File: config.mk
export PLATFORM = asap7
export DESIGN_NAME = match_controller
export DESIGN_NICKNAME = d
export VERILOG_FILES = /design/src/rtl/sf_match_pkg.sv /design/src/rtl/sec_tick_gen.sv /design/src/rtl/match_controller.sv
export SDC_FILE = /design/constraint.sdc
export NUM_CORES = 1
export LEC_CHECK = 0
export BUFFER_PORTS_ARGS = -buffer_cell BUFx4_ASAP7_75t_R
export CAP_MARGIN = 20
export CELL_PAD_IN_SITES_DETAIL_PLACEMENT = 2
export CELL_PAD_IN_SITES_GLOBAL_PLACEMENT = 2
export CORE_MARGIN = 2
export CORE_UTILIZATION = 40
export CORNER = WC
export CTS_CLUSTER_DIAMETER = 30
export DETAILED_ROUTE_END_ITERATION = 8
export MAX_ROUTING_LAYER = M5
export PLACE_DENSITY_LB_ADDON = 0.25
export SLEW_MARGIN = 20
export SYNTH_ARGS = -nofsm -noshare
export SYNTH_HDL_FRONTEND = slang
export SYNTH_SLANG_ARGS = --single-unit
File: constraint.sdc
# times in ps, capacitances in fF
create_clock -name clk -period 850 [get_ports clk]
set_input_delay 127.5 -clock clk [delete_from_list [all_inputs] [get_ports clk]]
set_output_delay 127.5 -clock clk [all_outputs]
set_load 5 [all_outputs]
File: src/rtl/sf_match_pkg.sv
// Shared phase encodings, winner codes and small helpers for the match sequencer.
package sf_match_pkg;

    localparam int unsigned BCD_W = 4;

    typedef enum logic [2:0] {
        PH_IDLE       = 3'd0,
        PH_COUNTDOWN  = 3'd1,
        PH_FIGHT      = 3'd2,
        PH_ROUND_END  = 3'd3,
        PH_MATCH_OVER = 3'd4
    } phase_e;

    // Winner codes deliberately match the game core's finish encoding.
    typedef logic [1:0] winner_t;
    localparam winner_t WIN_NONE = 2'b00;
    localparam winner_t WIN_P1   = 2'b01;
    localparam winner_t WIN_P2   = 2'b11;
    localparam winner_t WIN_DRAW = 2'b10;

    function automatic logic [1:0] tally_inc(input logic [1:0] t);
        return (t == 2'd3) ? t : t + 2'd1;
    endfunction

    function automatic winner_t compare_winner(input logic [3:0] a, input logic [3:0] b);
        if (a > b) begin
            return WIN_P1;
        end
        if (b > a) begin
            return WIN_P2;
        end
        return WIN_DRAW;
    endfunction

endpackage

File: src/rtl/sec_tick_gen.sv
// One-second prescaler: single-cycle tick every SEC_CYCLES clocks, restartable by clear.
module sec_tick_gen #(
    parameter int unsigned SEC_CYCLES = 100_000_000
) (
    input  logic clk,
    input  logic reset,
    input  logic clear,
    output logic tick
);

    localparam int unsigned CNT_W = (SEC_CYCLES > 1) ? $clog2(SEC_CYCLES) : 1;
    localparam logic [CNT_W-1:0] LAST = CNT_W'(SEC_CYCLES - 1);

    logic [CNT_W-1:0] cnt_q;

    assign tick = (cnt_q == LAST);

    always_ff @(posedge clk or posedge reset) begin
        if (reset) begin
            cnt_q <= '0;
        end else if (clear || tick) begin
            cnt_q <= '0;
        end else begin
            cnt_q <= cnt_q + CNT_W'(1);
        end
    end

endmodule

File: src/rtl/match_controller.sv
// Round/match sequencer: countdown, BCD round timer, round resolution and best-of-N tally
// for the street-fighter core, with all overlay outputs registered.
module match_controller #(
    parameter int unsigned SEC_CYCLES    = 100_000_000,
    parameter int unsigned ROUND_SECONDS = 99,
    parameter int unsigned END_SECONDS   = 3,
    parameter int unsigned ROUNDS_TO_WIN = 2,
    parameter int unsigned MAX_ROUNDS    = 5
) (
    input  logic       clk,
    input  logic       reset,
    input  logic       start_btn,
    input  logic [1:0] finish,
    input  logic [3:0] p1_health,
    input  logic [3:0] p2_health,
    output logic       game_rst_n,
    output logic       freeze,
    output logic [2:0] phase,
    output logic [1:0] countdown,
    output logic [3:0] time_tens,
    output logic [3:0] time_ones,
    output logic [2:0] round_num,
    output logic [1:0] p1_rounds,
    output logic [1:0] p2_rounds,
    output logic [1:0] round_winner,
    output logic       match_over,
    output logic [1:0] match_winner
);

    import sf_match_pkg::*;

    localparam int unsigned END_W = (END_SECONDS > 1) ? $clog2(END_SECONDS) : 1;
    localparam logic [END_W-1:0] END_LAST = END_W'(END_SECONDS - 1);
    localparam logic [BCD_W-1:0] RS_TENS  = BCD_W'(ROUND_SECONDS / 10);
    localparam logic [BCD_W-1:0] RS_ONES  = BCD_W'(ROUND_SECONDS % 10);

    phase_e           state_q;
    logic             game_rst_n_q;
    logic             freeze_q;
    logic             match_over_q;
    logic [1:0]       countdown_q;
    logic [BCD_W-1:0] time_tens_q;
    logic [BCD_W-1:0] time_ones_q;
    logic [2:0]       round_num_q;
    logic [1:0]       p1_rounds_q;
    logic [1:0]       p2_rounds_q;
    winner_t          round_winner_q;
    winner_t          match_winner_q;
    logic [END_W-1:0] end_cnt_q;

    logic sync1_q, sync2_q, sync3_q, start_rise_q;
    logic tick;
    logic ko_p1_c, ko_p2_c, timeout_c, leave_c, match_done_c;
    winner_t health_winner_c;

    // Start button: two-flop synchroniser, then a registered rising-edge pulse.
    always_ff @(posedge clk or posedge reset) begin
        if (reset) begin
            sync1_q      <= 1'b0;
            sync2_q      <= 1'b0;
            sync3_q      <= 1'b0;
            start_rise_q <= 1'b0;
        end else begin
            sync1_q      <= start_btn;
            sync2_q      <= sync1_q;
            sync3_q      <= sync2_q;
            start_rise_q <= sync2_q & ~sync3_q;
        end
    end

    // Leave conditions per phase; also restarts the prescaler on every transition.
    always_comb begin
        ko_p1_c         = (finish == WIN_P1);
        ko_p2_c         = (finish == WIN_P2);
        timeout_c       = tick && (time_tens_q == '0) && (time_ones_q == BCD_W'(1));
        health_winner_c = compare_winner(p1_health, p2_health);
        match_done_c    = (p1_rounds_q == 2'(ROUNDS_TO_WIN))
                       || (p2_rounds_q == 2'(ROUNDS_TO_WIN))
                       || (round_num_q == 3'(MAX_ROUNDS));
        leave_c = 1'b0;
        case (state_q)
            PH_IDLE, PH_MATCH_OVER: leave_c = start_rise_q;
            PH_COUNTDOWN:           leave_c = tick && (countdown_q == 2'd1);
            PH_FIGHT:               leave_c = ko_p1_c || ko_p2_c || timeout_c;
            PH_ROUND_END:           leave_c = tick && (end_cnt_q == END_LAST);
            default:                leave_c = 1'b0;
        endcase
    end

    sec_tick_gen #(
        .SEC_CYCLES(SEC_CYCLES)
    ) u_tick (
        .clk  (clk),
        .reset(reset),
        .clear(leave_c),
        .tick (tick)
    );

    always_ff @(posedge clk or posedge reset) begin
        if (reset) begin
            state_q        <= PH_IDLE;
            game_rst_n_q   <= 1'b0;
            freeze_q       <= 1'b1;
            match_over_q   <= 1'b0;
            countdown_q    <= 2'd0;
            time_tens_q    <= '0;
            time_ones_q    <= '0;
            round_num_q    <= 3'd0;
            p1_rounds_q    <= 2'd0;
            p2_rounds_q    <= 2'd0;
            round_winner_q <= WIN_NONE;
            match_winner_q <= WIN_NONE;
            end_cnt_q      <= '0;
        end else begin
            case (state_q)
                PH_IDLE, PH_MATCH_OVER: begin
                    if (leave_c) begin
                        state_q        <= PH_COUNTDOWN;
                        game_rst_n_q   <= 1'b0;
                        freeze_q       <= 1'b1;
                        match_over_q   <= 1'b0;
                        p1_rounds_q    <= 2'd0;
                        p2_rounds_q    <= 2'd0;
                        round_winner_q <= WIN_NONE;
                        match_winner_q <= WIN_NONE;
                        round_num_q    <= 3'd1;
                        countdown_q    <= 2'd3;
                    end
                end
                PH_COUNTDOWN: begin
                    if (leave_c) begin
                        state_q        <= PH_FIGHT;
                        game_rst_n_q   <= 1'b1;
                        freeze_q       <= 1'b0;
                        countdown_q    <= 2'd0;
                        time_tens_q    <= RS_TENS;
                        time_ones_q    <= RS_ONES;
                        round_winner_q <= WIN_NONE;
                    end else if (tick) begin
                        countdown_q <= countdown_q - 2'd1;
                    end
                end
                PH_FIGHT: begin
                    // KO outranks the timer, even on the final tick.
                    if (ko_p1_c) begin
                        round_winner_q <= WIN_P1;
                        p1_rounds_q    <= tally_inc(p1_rounds_q);
                    end else if (ko_p2_c) begin
                        round_winner_q <= WIN_P2;
                        p2_rounds_q    <= tally_inc(p2_rounds_q);
                    end else if (timeout_c) begin
                        time_ones_q    <= '0;
                        round_winner_q <= health_winner_c;
                        if (health_winner_c == WIN_P1) begin
                            p1_rounds_q <= tally_inc(p1_rounds_q);
                        end else if (health_winner_c == WIN_P2) begin
                            p2_rounds_q <= tally_inc(p2_rounds_q);
                        end
                    end else if (tick) begin
                        if (time_ones_q == '0) begin
                            time_ones_q <= BCD_W'(9);
                            time_tens_q <= time_tens_q - BCD_W'(1);
                        end else begin
                            time_ones_q <= time_ones_q - BCD_W'(1);
                        end
                    end
                    if (leave_c) begin
                        state_q   <= PH_ROUND_END;
                        freeze_q  <= 1'b1;
                        end_cnt_q <= '0;
                    end
                end
                PH_ROUND_END: begin
                    if (leave_c) begin
                        if (match_done_c) begin
                            state_q        <= PH_MATCH_OVER;
                            match_over_q   <= 1'b1;
                            match_winner_q <= compare_winner(4'(p1_rounds_q), 4'(p2_rounds_q));
                        end else begin
                            state_q      <= PH_COUNTDOWN;
                            game_rst_n_q <= 1'b0;
                            round_num_q  <= round_num_q + 3'd1;
                            countdown_q  <= 2'd3;
                        end
                    end else if (tick) begin
                        end_cnt_q <= end_cnt_q + END_W'(1);
                    end
                end
                default: begin
                    state_q <= PH_IDLE;
                end
            endcase
        end
    end

    assign phase        = state_q;
    assign game_rst_n   = game_rst_n_q;
    assign freeze       = freeze_q;
    assign match_over   = match_over_q;
    assign countdown    = countdown_q;
    assign time_tens    = time_tens_q;
    assign time_ones    = time_ones_q;
    assign round_num    = round_num_q;
    assign p1_rounds    = p1_rounds_q;
    assign p2_rounds    = p2_rounds_q;
    assign round_winner = round_winner_q;
    assign match_winner = match_winner_q;

endmodule

==> results by stage, run 1 <==
Run status:
- The flow ran to the end, and the final reports show no timing, DRC or antenna violations.

Setup path:
- The required time reported for the critical path endpoint is 911 ps.
- The signal on the critical path passes through OR5x1 > OR5x1 > OR3x1 > OR4x1 > OR3x1 > XNOR2x1 > AND2x4.
- The delay contributed by the slowest stage of the critical path is 122 ps.
- The critical path class is reg2reg.
- The worst setup path is captured at a flop.
- The kind of launch point of the worst setup path is a flop.
- The cell type of the slowest stage on the worst timing path is DFFASRHQNx1_ASAP7_75t_R.
- For the worst flop-to-flop path, the logic depth is 7.
- Along the worst path, the maximum fanout reaches 7.
- The data arrival time of the critical path is 703 ps.

Route:
- Wires add up to 1110 um.
- The number of detailed-routing iterations run before antenna repair is 3.
- Dividing the detail-routed wire length by the instance count gives 2.07 um.
- The post-detailed-route count of antenna-violating nets is 0.
- The via density per instance is 6.64.
- In this run, the number of DRC markers left after iteration 0 of detailed routing was 116.
- In the routed design, unresolved DRC markers number 0.
- The detailed router placed 3563 vias in this run.

CTS:
- The clock latency on the worst-skew pair is 91 ps.
- The post-cts repair resize count is 0.
- The cell at the root of the clock tree is BUFx4_ASAP7_75t_R.
- The H-tree depth reported by CTS is 3.
- Clock-pin slew was measured on the worst setup and hold paths at 32 ps.
- The clock tree from TritonCTS is done.
- The number of buffers added to fix hold violations after cts is 0.
- TritonCTS created 9 clock buffers.
- The number of setup buffers added after CTS is 0.
- CTS saw 60 sinks.
- The maximum buffer depth of the clock tree is 2.

Finish:
- The number of antenna cells inserted is 0.
- The layout filler cell count is 805.
- The post-layout net count is 465.
- The share of post-route cells with drive strength above 1 is 27.8%.
- The synthesis-to-layout area growth is 19.6%.

Power and ir drop:
- The power density over the cells is 3930 nW/um2.
- VDD sags by at most 2.52 mV.
- The total power is 0.236 mW.
- In this run the static leakage power is 645 nW.

STA:
- Derived from the worst setup path, the maximum achievable clock frequency is 1560 MHz.
- The post-route clock period utilization is 75.5%.
- The clock period minus worst slack is 642 ps.
- Across the routed clock network, the largest skew measured is 5.95 ps.
- The slew at the pin closest to its max-slew limit is 218 ps.
- Setup violations remaining at the end of the flow were counted as 0.
- The final count of hold timing violations is 0.
- In this run the tightest slew margin relative to its limit is 32.0%.
- For the final routed database, the setup TNS stands at 0 ps.
- Setup repair after global routing left no endpoint under its margin.
- The number of slew-limit violations in the final report is 0.

Floorplan:
- The standard-cell row count is 40.
- The die is 15.2 um tall.
- The die covers 231 um2.
- The region available for standard cell placement spans 120 um2.
- Once the floorplan was initialized, standard cells occupied 41.8% of the core.
- 40 I/O pins were placed.
- The die boundary width is 15.2 um.

Placed design:
- The weighted congestion at the end of routability-driven global placement is 0.619.
- The wire-length estimate of the detail-placed layout is 871 um.
- The number of buffers added on ports is 39.

Hold path:
- Along the worst hold path, the cell count comes to 1.
- The type of the most critical hold path is in2reg.

Synth:
- Averaged over all synthesized cells, the footprint is 0.141 um2.
- Synthesis produced a netlist whose cell count is 356.
- The part of the Yosys area used for sequential elements is 45.3%.
- The number of register bits inferred by synthesis is 60.
- Summing every instance area after synthesis gives 50.2 um2.
- For this run, the number of Yosys warnings is 1.
- The netlist uses 33 different library cells.

Global routing:
- The overall global routing resource usage is 7.89%.
- The via count of the first global-routing pass is 3527.
- The wire length of the first global-routing pass is 1810 um.
- The pin count of the biggest net entering global routing is 32.
- The total grt overflow is 0.

Run:
- The tool flagged a number of max-cap violations equal to 0.
==> cells in the mapped netlist (all sizes together) <==
master      n  area (um2)
AND2       17        1.55
OR4         7       0.714
BUF        16        1.18
AO22        2       0.262
AND4        9       0.919
INV        41        1.81
TIEHI       1      0.0437
MAJ         1       0.131
OA211       7       0.816
OR5         3       0.350
XNOR2       4       0.656
AOI211      1       0.175
OA21       18        1.84
NAND2      28        2.45
AOI22       6       0.875
OR2        15        1.31
OAI22       4       0.583
OAI21      18        2.10
NOR2        6       0.525
DFFASRHQN  60        22.7
OR3        18        1.57
NAND3       2       0.321
XOR2        6       0.962
AOI21       6       0.700
AO21       21        1.84
AND5        5       0.583
NOR3        2       0.321
AND3       30        2.62
AO32        2       0.233
==> state kept, by name, summed over array words and instances, names as in the netlist <==
register      flops
p2_rounds         2
end_cnt_q         2
time_ones         4
sync2_q           1
sync3_q           1
match_winner      2
p1_rounds         2
round_winner      2
time_tens         4
phase             3
start_rise_q      1
u_tick.cnt_q     27
match_over        1
countdown         2
sync1_q           1
freeze            1
round_num         3
game_rst_n        1
==> worst paths after layout <==
kind	from	end	slack, ps
max in group asynchronous	reset	u_tick.cnt_q[1]	591
hold / removal	start_btn	sync1_q	45
hold reg to reg	sync1_q	sync2_q	72
setup / recovery	u_tick.cnt_q[0]	u_tick.cnt_q[26]	208
setup reg to reg	u_tick.cnt_q[0]	u_tick.cnt_q[26]	208
min in group asynchronous	reset	sync2_q	76
==> area by class of cell <==
class                      instances  area, um2  area share, %
clock buffer                      12       1.50           2.50
clock inverter                     4      0.350          0.583
inverter                          41       1.84           3.06
multi-input combinational        238       24.4           40.7
sequential                        60       22.7           37.9
tap                               80       2.33           3.89
tie                               60       2.62           4.37
timing repair buffer              42       4.20           7.00
==> logic make-up after synthesis <==
family                     Yosys count  share of synthesized area [%]
DFF                                 60                           45.3
xor gates and xnor gates            10                           3.22
and+or+nand+nor                    142                           26.4
buffers and inverters               57                           5.96
AOI/OAI and AO/OA                   85                           18.8
adders and majority gates            1                          0.261
other                                1                         0.0872
==> worst max-delay path, delay by kind of cell, from the launching register on <==
kind	cells	cell delay [ps]
flops	1	122
xor+xnor	1	24
simple gates	6	463
==> cells in the final DEF, fill, tap and decap left out, types with 3 or more instances in the layout <==
cell type / netlist / final
BUFx4_ASAP7_75t_R: 0 / 48
BUFx2_ASAP7_75t_R: 15 / 3
OR2x2_ASAP7_75t_R: 15 / 15
NAND2x1_ASAP7_75t_R: 28 / 28
AND4x1_ASAP7_75t_R: 9 / 9
XNOR2x2_ASAP7_75t_R: 3 / 3
XOR2x2_ASAP7_75t_R: 6 / 6
AND3x1_ASAP7_75t_R: 30 / 30
AND2x2_ASAP7_75t_R: 16 / 16
DFFASRHQNx1_ASAP7_75t_R: 60 / 60
AND5x1_ASAP7_75t_R: 5 / 5
OR4x1_ASAP7_75t_R: 7 / 7
AOI22x1_ASAP7_75t_R: 6 / 6
INVx1_ASAP7_75t_R: 40 / 39
OR3x1_ASAP7_75t_R: 18 / 18
OAI22x1_ASAP7_75t_R: 4 / 4
OA21x2_ASAP7_75t_R: 18 / 18
OA211x2_ASAP7_75t_R: 7 / 7
AOI21x1_ASAP7_75t_R: 6 / 6
AO21x1_ASAP7_75t_R: 21 / 21
NOR2x1_ASAP7_75t_R: 6 / 6
OAI21x1_ASAP7_75t_R: 18 / 18
OR5x1_ASAP7_75t_R: 3 / 3
TIEHIx1_ASAP7_75t_R: 1 / 60
==> layer usage <==
metal / GRT usage, % / wire [um] / share of wire (%)
M7: - / 0 / 0
M6: - / 0 / 0
M5: 2.06 / 39 / 3.5
M4: 1.55 / 48 / 4.3
M3: 13.4 / 607 / 55
M2: 12.2 / 417 / 37
==> power by group <==
group          total [mW]  switching (mW)  internal (mW)  leakage, nW
Clock              0.0530          0.0254         0.0275         32.3
Sequential         0.0757          0.0134         0.0622          125
Combinational       0.107          0.0590         0.0474          488
==> through the flow <==
step	util, %	hold WS [ps]	worst slack (ps)	instance area [um2]	cells
global placement	48.4	67.9	228	58.1	521
detailed placement	48.4	72.5	213	58.1	521
finish	49.9	44.9	208	60.0	537
global route	49.9	37.4	191	60.0	537
CTS	49.9	42.3	207	60.0	537
floorplan	-	67.2	247	52.8	415
(Power assumes the default switching activity.)
==> run 2, diff against run 1 <==
Settings changed: CORE_UTILIZATION 40 to 36.
Clock period 850 ps to 531 ps, I/O delays scaled along.
==> run 2 against run 1 <==
Compared with the run above: register-to-register slack got worse by 210 ps; largest cell class unchanged; maximum frequency rose by 21%; first-iteration DRC count fell by 12%; hold slack got worse by 22 ps; routed wire length rose by 7.3%; die area rose by 8.1%; via count rose by 8.0%; critical path type unchanged; total power rose by 64%; design area rose by 6.8%; critical endpoint unchanged; combinational power rose by 82%.
==> results by stage, run 2 (synthesis gave the netlist of run 1 again) <==
Route:
- The total wire length is 1190 um (+7.3%).
- The number of DRC violations after detailed-routing iteration 0 is 102 (-12%).
- The post-detailed-route count of antenna-violating nets is 0 (unchanged).
- The via density per instance is 6.47 (-2.5%).
- The DRC violations left is 0 (unchanged).
- The detailed-route via count is 3849 (+8.0%).
- The routed length on M4 is 46 um (-4.2%).
- The number of detailed-routing iterations run before antenna repair is 2 (-1).
- The routed length per placed instance is 2.01 um (-3.2%).
- The routed length on M2 is 448 um (+7.4%).
- The sum of M3 wire segment lengths after detailed routing is 654 um (+7.7%).

Placed design:
- The number of buffers added on ports is 39 (unchanged).
- The placed instance area came to 61.7 um2 (+6.0%).
- The estimated wirelength of the detail-placed design is 920 um (+5.6%).
- The weighted congestion at the end of routability-driven global placement is 0.586 (-5.4%).

Power and ir drop:
- The power density over the cells is 6030 nW/um2 (+54%).
- The portion of total power attributed to the clock network is 19.6% (-2.9 points).
- The static power due to leakage was 727 nW (+13%).
- The register share of total power is 29.9% (-2.2 points).
- The net switching power figure is 0.163 mW (+67%).
- The total power is 0.387 mW (+64%).
- The combinational share of power is 50.6% (+5.2 points).
- The largest vdd supply drop is 2.15 mV (-15%).
- The internal power of the cells came to 0.222 mW (+62%).
- The switching part of the total power is 42.3% (+0.77 points).

STA:
- The timing-limited maximum frequency is 1880 MHz (+21%).
- The final count of negative-setup-slack endpoints is 0 (unchanged).
- Setup repair after global routing could not meet its margin everywhere.
- The worst hold margin is 22.6 ps (-22.4 ps).
- The number of slew-limit violations in the final report came to 0 (unchanged).
- The final count of hold timing violations is 0 (unchanged).
- The relative slew slack came to 39.5% (+7.5 points).
- The post-route clock period utilization was 100% (+24 points).
- The clock period minus worst slack is 531 ps (-111 ps).
- The slew at the pin closest to its max-slew limit is 194 ps (-24.0 ps).
- The largest clock skew in the final design is 6.02 ps (+0.0669 ps).

CTS:
- The cell at the root of the clock tree is BUFx4_ASAP7_75t_R.
- The number of buffers inserted during clock tree synthesis is 9 (unchanged).
- The clock transition at the registers of the reported paths is 34 ps (about the same).
- The H-tree depth reported by CTS is 3 (unchanged).
- The clock latency on the worst-skew pair came to 91 ps (about the same).
- TritonCTS built the clock tree.
- The count of clock tree sinks is 60 (unchanged).
- The maximum buffer depth of the clock tree is 2 (unchanged).

Floorplan:
- The total core area is 136 um2 (+13%).
- The count of boundary I/O pins is 40 (unchanged).
- The starting utilization of the core area came to 36.9% (-4.9 points).
- The die outline height is 15.8 um (+4.0%).
- The die boundary width is 15.8 um (+4.0%).
- The die area was 250 um2 (+8.1%).
- The standard-cell row count is 43 (+7.5%).

Hold path:
- The type of the most critical hold path is in2reg.
- The startpoint of the tightest hold check path is start_btn.

Run status:
- The run finished with clean final reports.

Setup path:
- The timing startpoint of the critical path is u_tick.cnt_q[4].
- The startpoint identified for the worst register-to-register timing path is u_tick.cnt_q[4].
- The critical path class is reg2reg.
- The worst setup path is captured at a flop.
- STA classifies the critical path startpoint as a flop.
- The depth of the worst register-to-register path is 7 (unchanged).
- The capturing element of the worst setup path is u_tick.cnt_q[26].
- The data arrival time of the critical path came to 592 ps (-111 ps).
- The required time reported for the critical path endpoint is 592 ps (-319 ps).
- The highest fanout seen on the critical path is 4 (-3).
- The endpoint of the lowest-slack register-to-register path is u_tick.cnt_q[26].
- The worst setup slack for register-to-register paths came to 0.2 ps (-208 ps).

Finish:
- Leaving out fill and tap cells, the most frequent cells in the layout are DFFASRHQNx1_ASAP7_75t_R, TIEHIx1_ASAP7_75t_R, BUFx2_ASAP7_75t_R, BUFx4_ASAP7_75t_R, INVx1_ASAP7_75t_R.
- The post-layout net count came to 517 (+11%).
- The share of post-route cells with drive strength above 1 is 36.0% (+8.2 points).
- The number of flip-flops in the largest register is 27 (unchanged).
- The final core utilization is 47.1% (-2.8 points).
- The area of the multi-input gates is 24.7 um2 (+1.0%).
- The area growth from synthesis to layout is 27.7%.
- The number of antenna cells inserted was 0 (unchanged).
- The total non-filler cell area in the finished layout is 64.1 um2 (+6.8%).
- The layout filler cell count is 918 (+14%).
- The register containing the most flip-flops in the final layout is u_tick.cnt_q.
- The sequential cell area is 22.7 um2 (unchanged).

Run:
- The number of max-capacitance violations reported is 0 (unchanged).

Global routing:
- The via count of the first global-routing pass is 3858 (+9.4%).
- The total grt overflow is 0 (unchanged).
- The wire length of the first global-routing pass is 1920 um (+6.1%).
- The overall global routing resource usage is 7.78% (-0.11 points).
- The pin count of the biggest net entering global routing is 42 (+31%).
run 2: cell count changes in the layout (fill, tap and decap cells not counted), sizes merged:
cell / delta
OA21: +1
BUF: +50
INV: +1
run 2: per-stage QoR:
stage / setup WS (ps) / setup TNS [ps] / cells
after global placement: -7.85 / -10.5 / 571
after global routing: -16.2 / -87.5 / 595
after detailed placement: -16.3 / -27.2 / 571
after CTS: -3.10 / -4.44 / 591
after floorplan: -66.9 / -254 / 415
final: 0.210 / 0 / 595
run 2: layer usage:
layer	vias up	track usage (%)	part of all wire, %
M7	-	-	0
M6	0	-	0
M5	0	2.26	3.8
M4	43	1.43	3.9
M3	107	13.3	55
M2	2231	11.8	38
M1	1468	-	-
run 2: layout make-up:
class                           count  area share [%]
Timing Repair Buffer               93            12.7
Multi-Input combinational cell    239            38.5
Tie cell                           60            4.09
Inverter                           41            2.87
Tap cell                           86            3.91
Clock buffer                       11            1.82
Sequential cell                    60            35.5
Clock inverter                      5           0.682
run 2: how the worst min path moves through the flow:
stage / endpoint / slack (ps) / cells after the start
2_1_floorplan: sync1_q / 61 / 0
3_3_place_gp: sync2_q / 68 / 1
3_5_place_dp: sync2_q / 69 / 1
4_1_cts: sync1_q / 19 / 2
5_1_grt: sync1_q / 14 / 2
6_report: sync1_q / 23 / 2
run 2: power by group through the flow:
stage / registers, mW / logic [mW] / clock network, mW
after floorplan: 0.115 / 0.147 / 0
after global placement: 0.117 / 0.188 / 0
after detailed placement: 0.118 / 0.190 / 0
after CTS: 0.116 / 0.192 / 0.0769
after global routing: 0.117 / 0.206 / 0.0810
final: 0.116 / 0.195 / 0.0756
run 2: worst max-delay path, stage by stage (launching register included):
cell and delay [ps]:
DFFASRHQNx1_ASAP7_75t_R 97, OR5x1_ASAP7_75t_R 84, OR5x1_ASAP7_75t_R 83, OR3x1_ASAP7_75t_R 60, OR4x1_ASAP7_75t_R 65, OR3x1_ASAP7_75t_R 57, XNOR2x1_ASAP7_75t_R 23, AND2x4_ASAP7_75t_R 31
run 2: what timing repair did:
| action | in CTS | in global routing |
|---|---|---|
| pin swaps | 5 | 6 |
| setup buffers | 3 | 3 |
| cloned | 0 | 1 |
| setup endpoints to repair | 4 | 40 |
| hold buffers | 1 | 0 |
| hold endpoints to repair | 1 | 0 |
| gates resized for setup | 3 | 3 |
==> run 3, diff against run 2 <==
Settings changed: CORE_UTILIZATION 36 to 40.
Clock period 531 ps to 660 ps, I/O delays scaled along.
==> run 3 against run 2 <==
Compared with the run above: hold slack worse by 5.2 ps; first-iteration DRC count is 12% lower; sequential share of layout area is 2.5 points higher; critical path type unchanged; largest power group unchanged; global-route usage is 0.15 points higher; sequential cell count stayed put; via count is 6.6% lower; largest cell class unchanged; design area is 6.6% lower; highest routed layer unchanged; total power is 24% lower; cell count is 9.4% lower; maximum frequency is 10% lower; worst setup slack better by 67 ps.
==> results by stage, run 3 (synthesis gave the netlist of run 1 again) <==
Run status:
- The run finished with clean final reports.

CTS:
- The H-tree depth reported by CTS is 3 (unchanged).
- The clock latency on the worst-skew pair is 90 ps (about the same).
- The buffer count from post-CTS setup fixing is 0 (-3).
- The clock transition at the registers of the reported paths is 33 ps (about the same).
- The number of buffers added to fix hold violations after cts is 0 (-1).
- The maximum buffer depth of the clock tree is 2 (unchanged).
- The number of buffers inserted during clock tree synthesis was 9 (unchanged).
- The post-cts repair resize count was 0 (-3).
- The clock tree from TritonCTS is done.
- The count of clock tree sinks is 60 (unchanged).
- The cell at the root of the clock tree is BUFx4_ASAP7_75t_R.

Placed design:
- The estimated wirelength of the detail-placed design is 881 um (-4.2%).
- The weighted congestion at the end of routability-driven global placement is 0.603 (+3.0%).
- The number of buffers added on ports is 39 (unchanged).

Setup path:
- The delay contributed by the slowest stage of the critical path is 121 ps (+25 ps).
- The cell type of the slowest stage on the worst timing path is DFFASRHQNx1_ASAP7_75t_R.
- The critical path class is reg2reg.
- The data arrival time of the critical path is 654 ps (+62 ps).
- The depth of the worst register-to-register path came to 8 (+1).
- The worst setup path is captured at a flop.
- The critical path goes through OR5x1 > BUFx2 > NOR3x1 > AND4x1 > OAI21x1 > NAND2x1 > OA21x2 > OA21x2.
- The required time reported for the critical path endpoint is 722 ps (+129 ps).
- The highest fanout seen on the critical path is 8 (+4).
- Among the stages of the critical path, the cell type that occurs most often is OA21x2_ASAP7_75t_R.
- The kind of launch point of the worst setup path is a flop.

Global routing:
- The global routing's busiest layer is M3.
- The via count of the first global-routing pass is 3577 (-7.3%).
- The M3 usage is 13.4% (+0.085 points).
- The M4 global-route usage came to 1.26% (-0.16 points).
- The total grt overflow is 0 (unchanged).
- The pin count of the biggest net entering global routing came to 49 (+17%).
- The wire length of the first global-routing pass is 1820 um (-5.0%).
- The M2 track demand over resource came to 12.3% (+0.52 points).
- The overall global routing resource usage was 7.93% (+0.15 points).

Finish:
- The area of the multi-input gates is 24.4 um2 (-1.0%).
- The layout filler cell count is 789 (-14%).
- Compared with the post-synthesis result, the final layout area differs by 19.3%.
- The number of flip-flops in the largest register came to 27 (unchanged).
- The sequential cell area was 22.7 um2 (unchanged).
- The number of antenna cells inserted is 0 (unchanged).
- The library cells used most frequently in the layout, excluding fill and tap cells, are DFFASRHQNx1_ASAP7_75t_R, TIEHIx1_ASAP7_75t_R, BUFx4_ASAP7_75t_R, INVx1_ASAP7_75t_R, AND3x1_ASAP7_75t_R.
- The share of post-route cells with drive strength above 1 was 28.1% (-7.8 points).
- The post-layout net count came to 468 (-9.5%).
- The register containing the most flip-flops in the final layout is u_tick.cnt_q.

Power and ir drop:
- The power density over the cells is 4890 nW/um2 (-19%).
- The largest vdd supply drop is 2.97 mV (+38%).
- The static power due to leakage is 642 nW (-12%).

Floorplan:
- The die boundary width is 15.2 um (-3.8%).
- The die outline height is 15.2 um (-3.8%).
- The standard-cell row count is 40 (-7.0%).
- The starting utilization of the core area is 41.8% (+4.9 points).
- The count of boundary I/O pins came to 40 (unchanged).
- The die area is 231 um2 (-7.5%).
- The total core area is 120 um2 (-12%).

STA:
- The final count of hold timing violations is 0 (unchanged).
- The slew at the pin closest to its max-slew limit came to 219 ps (+25.4 ps).
- The relative slew slack is 31.5% (-7.9 points).
- The final setup TNS was 0 ps (unchanged).
- The clock period minus worst slack is 593 ps (+61.8 ps).
- Setup repair after global routing left no endpoint under its margin.
- The timing-limited maximum frequency came to 1690 MHz (-10%).
- The post-route clock period utilization is 89.8% (-10 points).
- The final count of negative-setup-slack endpoints is 0 (unchanged).
- The worst hold margin is 17.3 ps (-5.24 ps).
- The number of slew-limit violations in the final report is 0 (unchanged).
- The largest clock skew in the final design came to 6.22 ps (+0.200 ps).

Hold path:
- The count of cells along the worst hold path is 1 (-1).
- The min-delay analysis places its worst path in the category in2reg.

Route:
- The routed length per placed instance is 2.08 um (+3.8%).
- The total wire length was 1120 um (-5.9%).
- The number of detailed-routing iterations run before antenna repair came to 3 (+1).
- The DRC violations left came to 0 (unchanged).
- The post-detailed-route count of antenna-violating nets is 0 (unchanged).
- The number of DRC violations after detailed-routing iteration 0 is 90 (-12%).
- The detailed-route via count was 3595 (-6.6%).
- The via density per instance is 6.67 (+3.1%).

Run:
- The number of max-capacitance violations reported is 0 (unchanged).
-- run 3: cell count changes in the layout (fill, tap and decap cells not counted), sizes merged --
| cell | change |
|---|---|
| OA21 | -1 |
| INV | +1 |
| BUF | -50 |
-- run 3: area by class of cell --
class	count	area share (%)
clock buffers	9	1.53
tie cells	60	4.38
multi-input cells	238	40.8
inverters	41	3.07
clock inverters	6	0.828
flip-flops and latches	60	38.0
repair buffers	45	7.50
well taps	80	3.90
-- run 3: path summary, 6_finish.rpt --
| path | start | to | slack, ps |
|---|---|---|---|
| min in group asynchronous | reset | sync2_q | 69 |
| setup reg to reg | u_tick.cnt_q[0] | game_rst_n | 67 |
| hold reg to reg | sync1_q | sync2_q | 69 |
| setup / recovery | u_tick.cnt_q[0] | game_rst_n | 67 |
| hold / removal | start_btn | sync1_q | 17 |
| max in group asynchronous | reset | phase[2] | 434 |
-- run 3: through the flow --
stage / cells / utilization [%] / worst slack, ps / total power, mW / area (um2)
floorplan: 415 / - / 57.4 / 0.209 / 52.8
global placement: 524 / 48.6 / 84.5 / 0.236 / 58.4
detailed placement: 524 / 48.6 / 73.6 / 0.239 / 58.4
CTS: 539 / 49.8 / 68.7 / 0.295 / 59.9
global route: 539 / 49.8 / 43.5 / 0.306 / 59.9
finish: 539 / 49.8 / 67.4 / 0.292 / 59.9
-- run 3: critical path: cells and delay by family (launching register included) --
| family | cells | cell delay (ps) |
|---|---|---|
| and+or+nand+nor | 4 | 263 |
| DFF | 1 | 121 |
| AOI/OAI and AO/OA | 3 | 130 |
| buffers and inverters | 1 | 47 |
-- run 3: metal layers --
metal | vias up | wire length (um)
M7 | - | 0
M6 | 0 | 0
M5 | 0 | 50
M4 | 40 | 47
M3 | 122 | 607
M2 | 2067 | 416
M1 | 1366 | -
-- run 3: where the power goes --
group          switching (mW)  internal [mW]  total (mW)
clock                  0.0332         0.0226      0.0558
combinational          0.0775         0.0620       0.140
sequential             0.0164         0.0801      0.0967
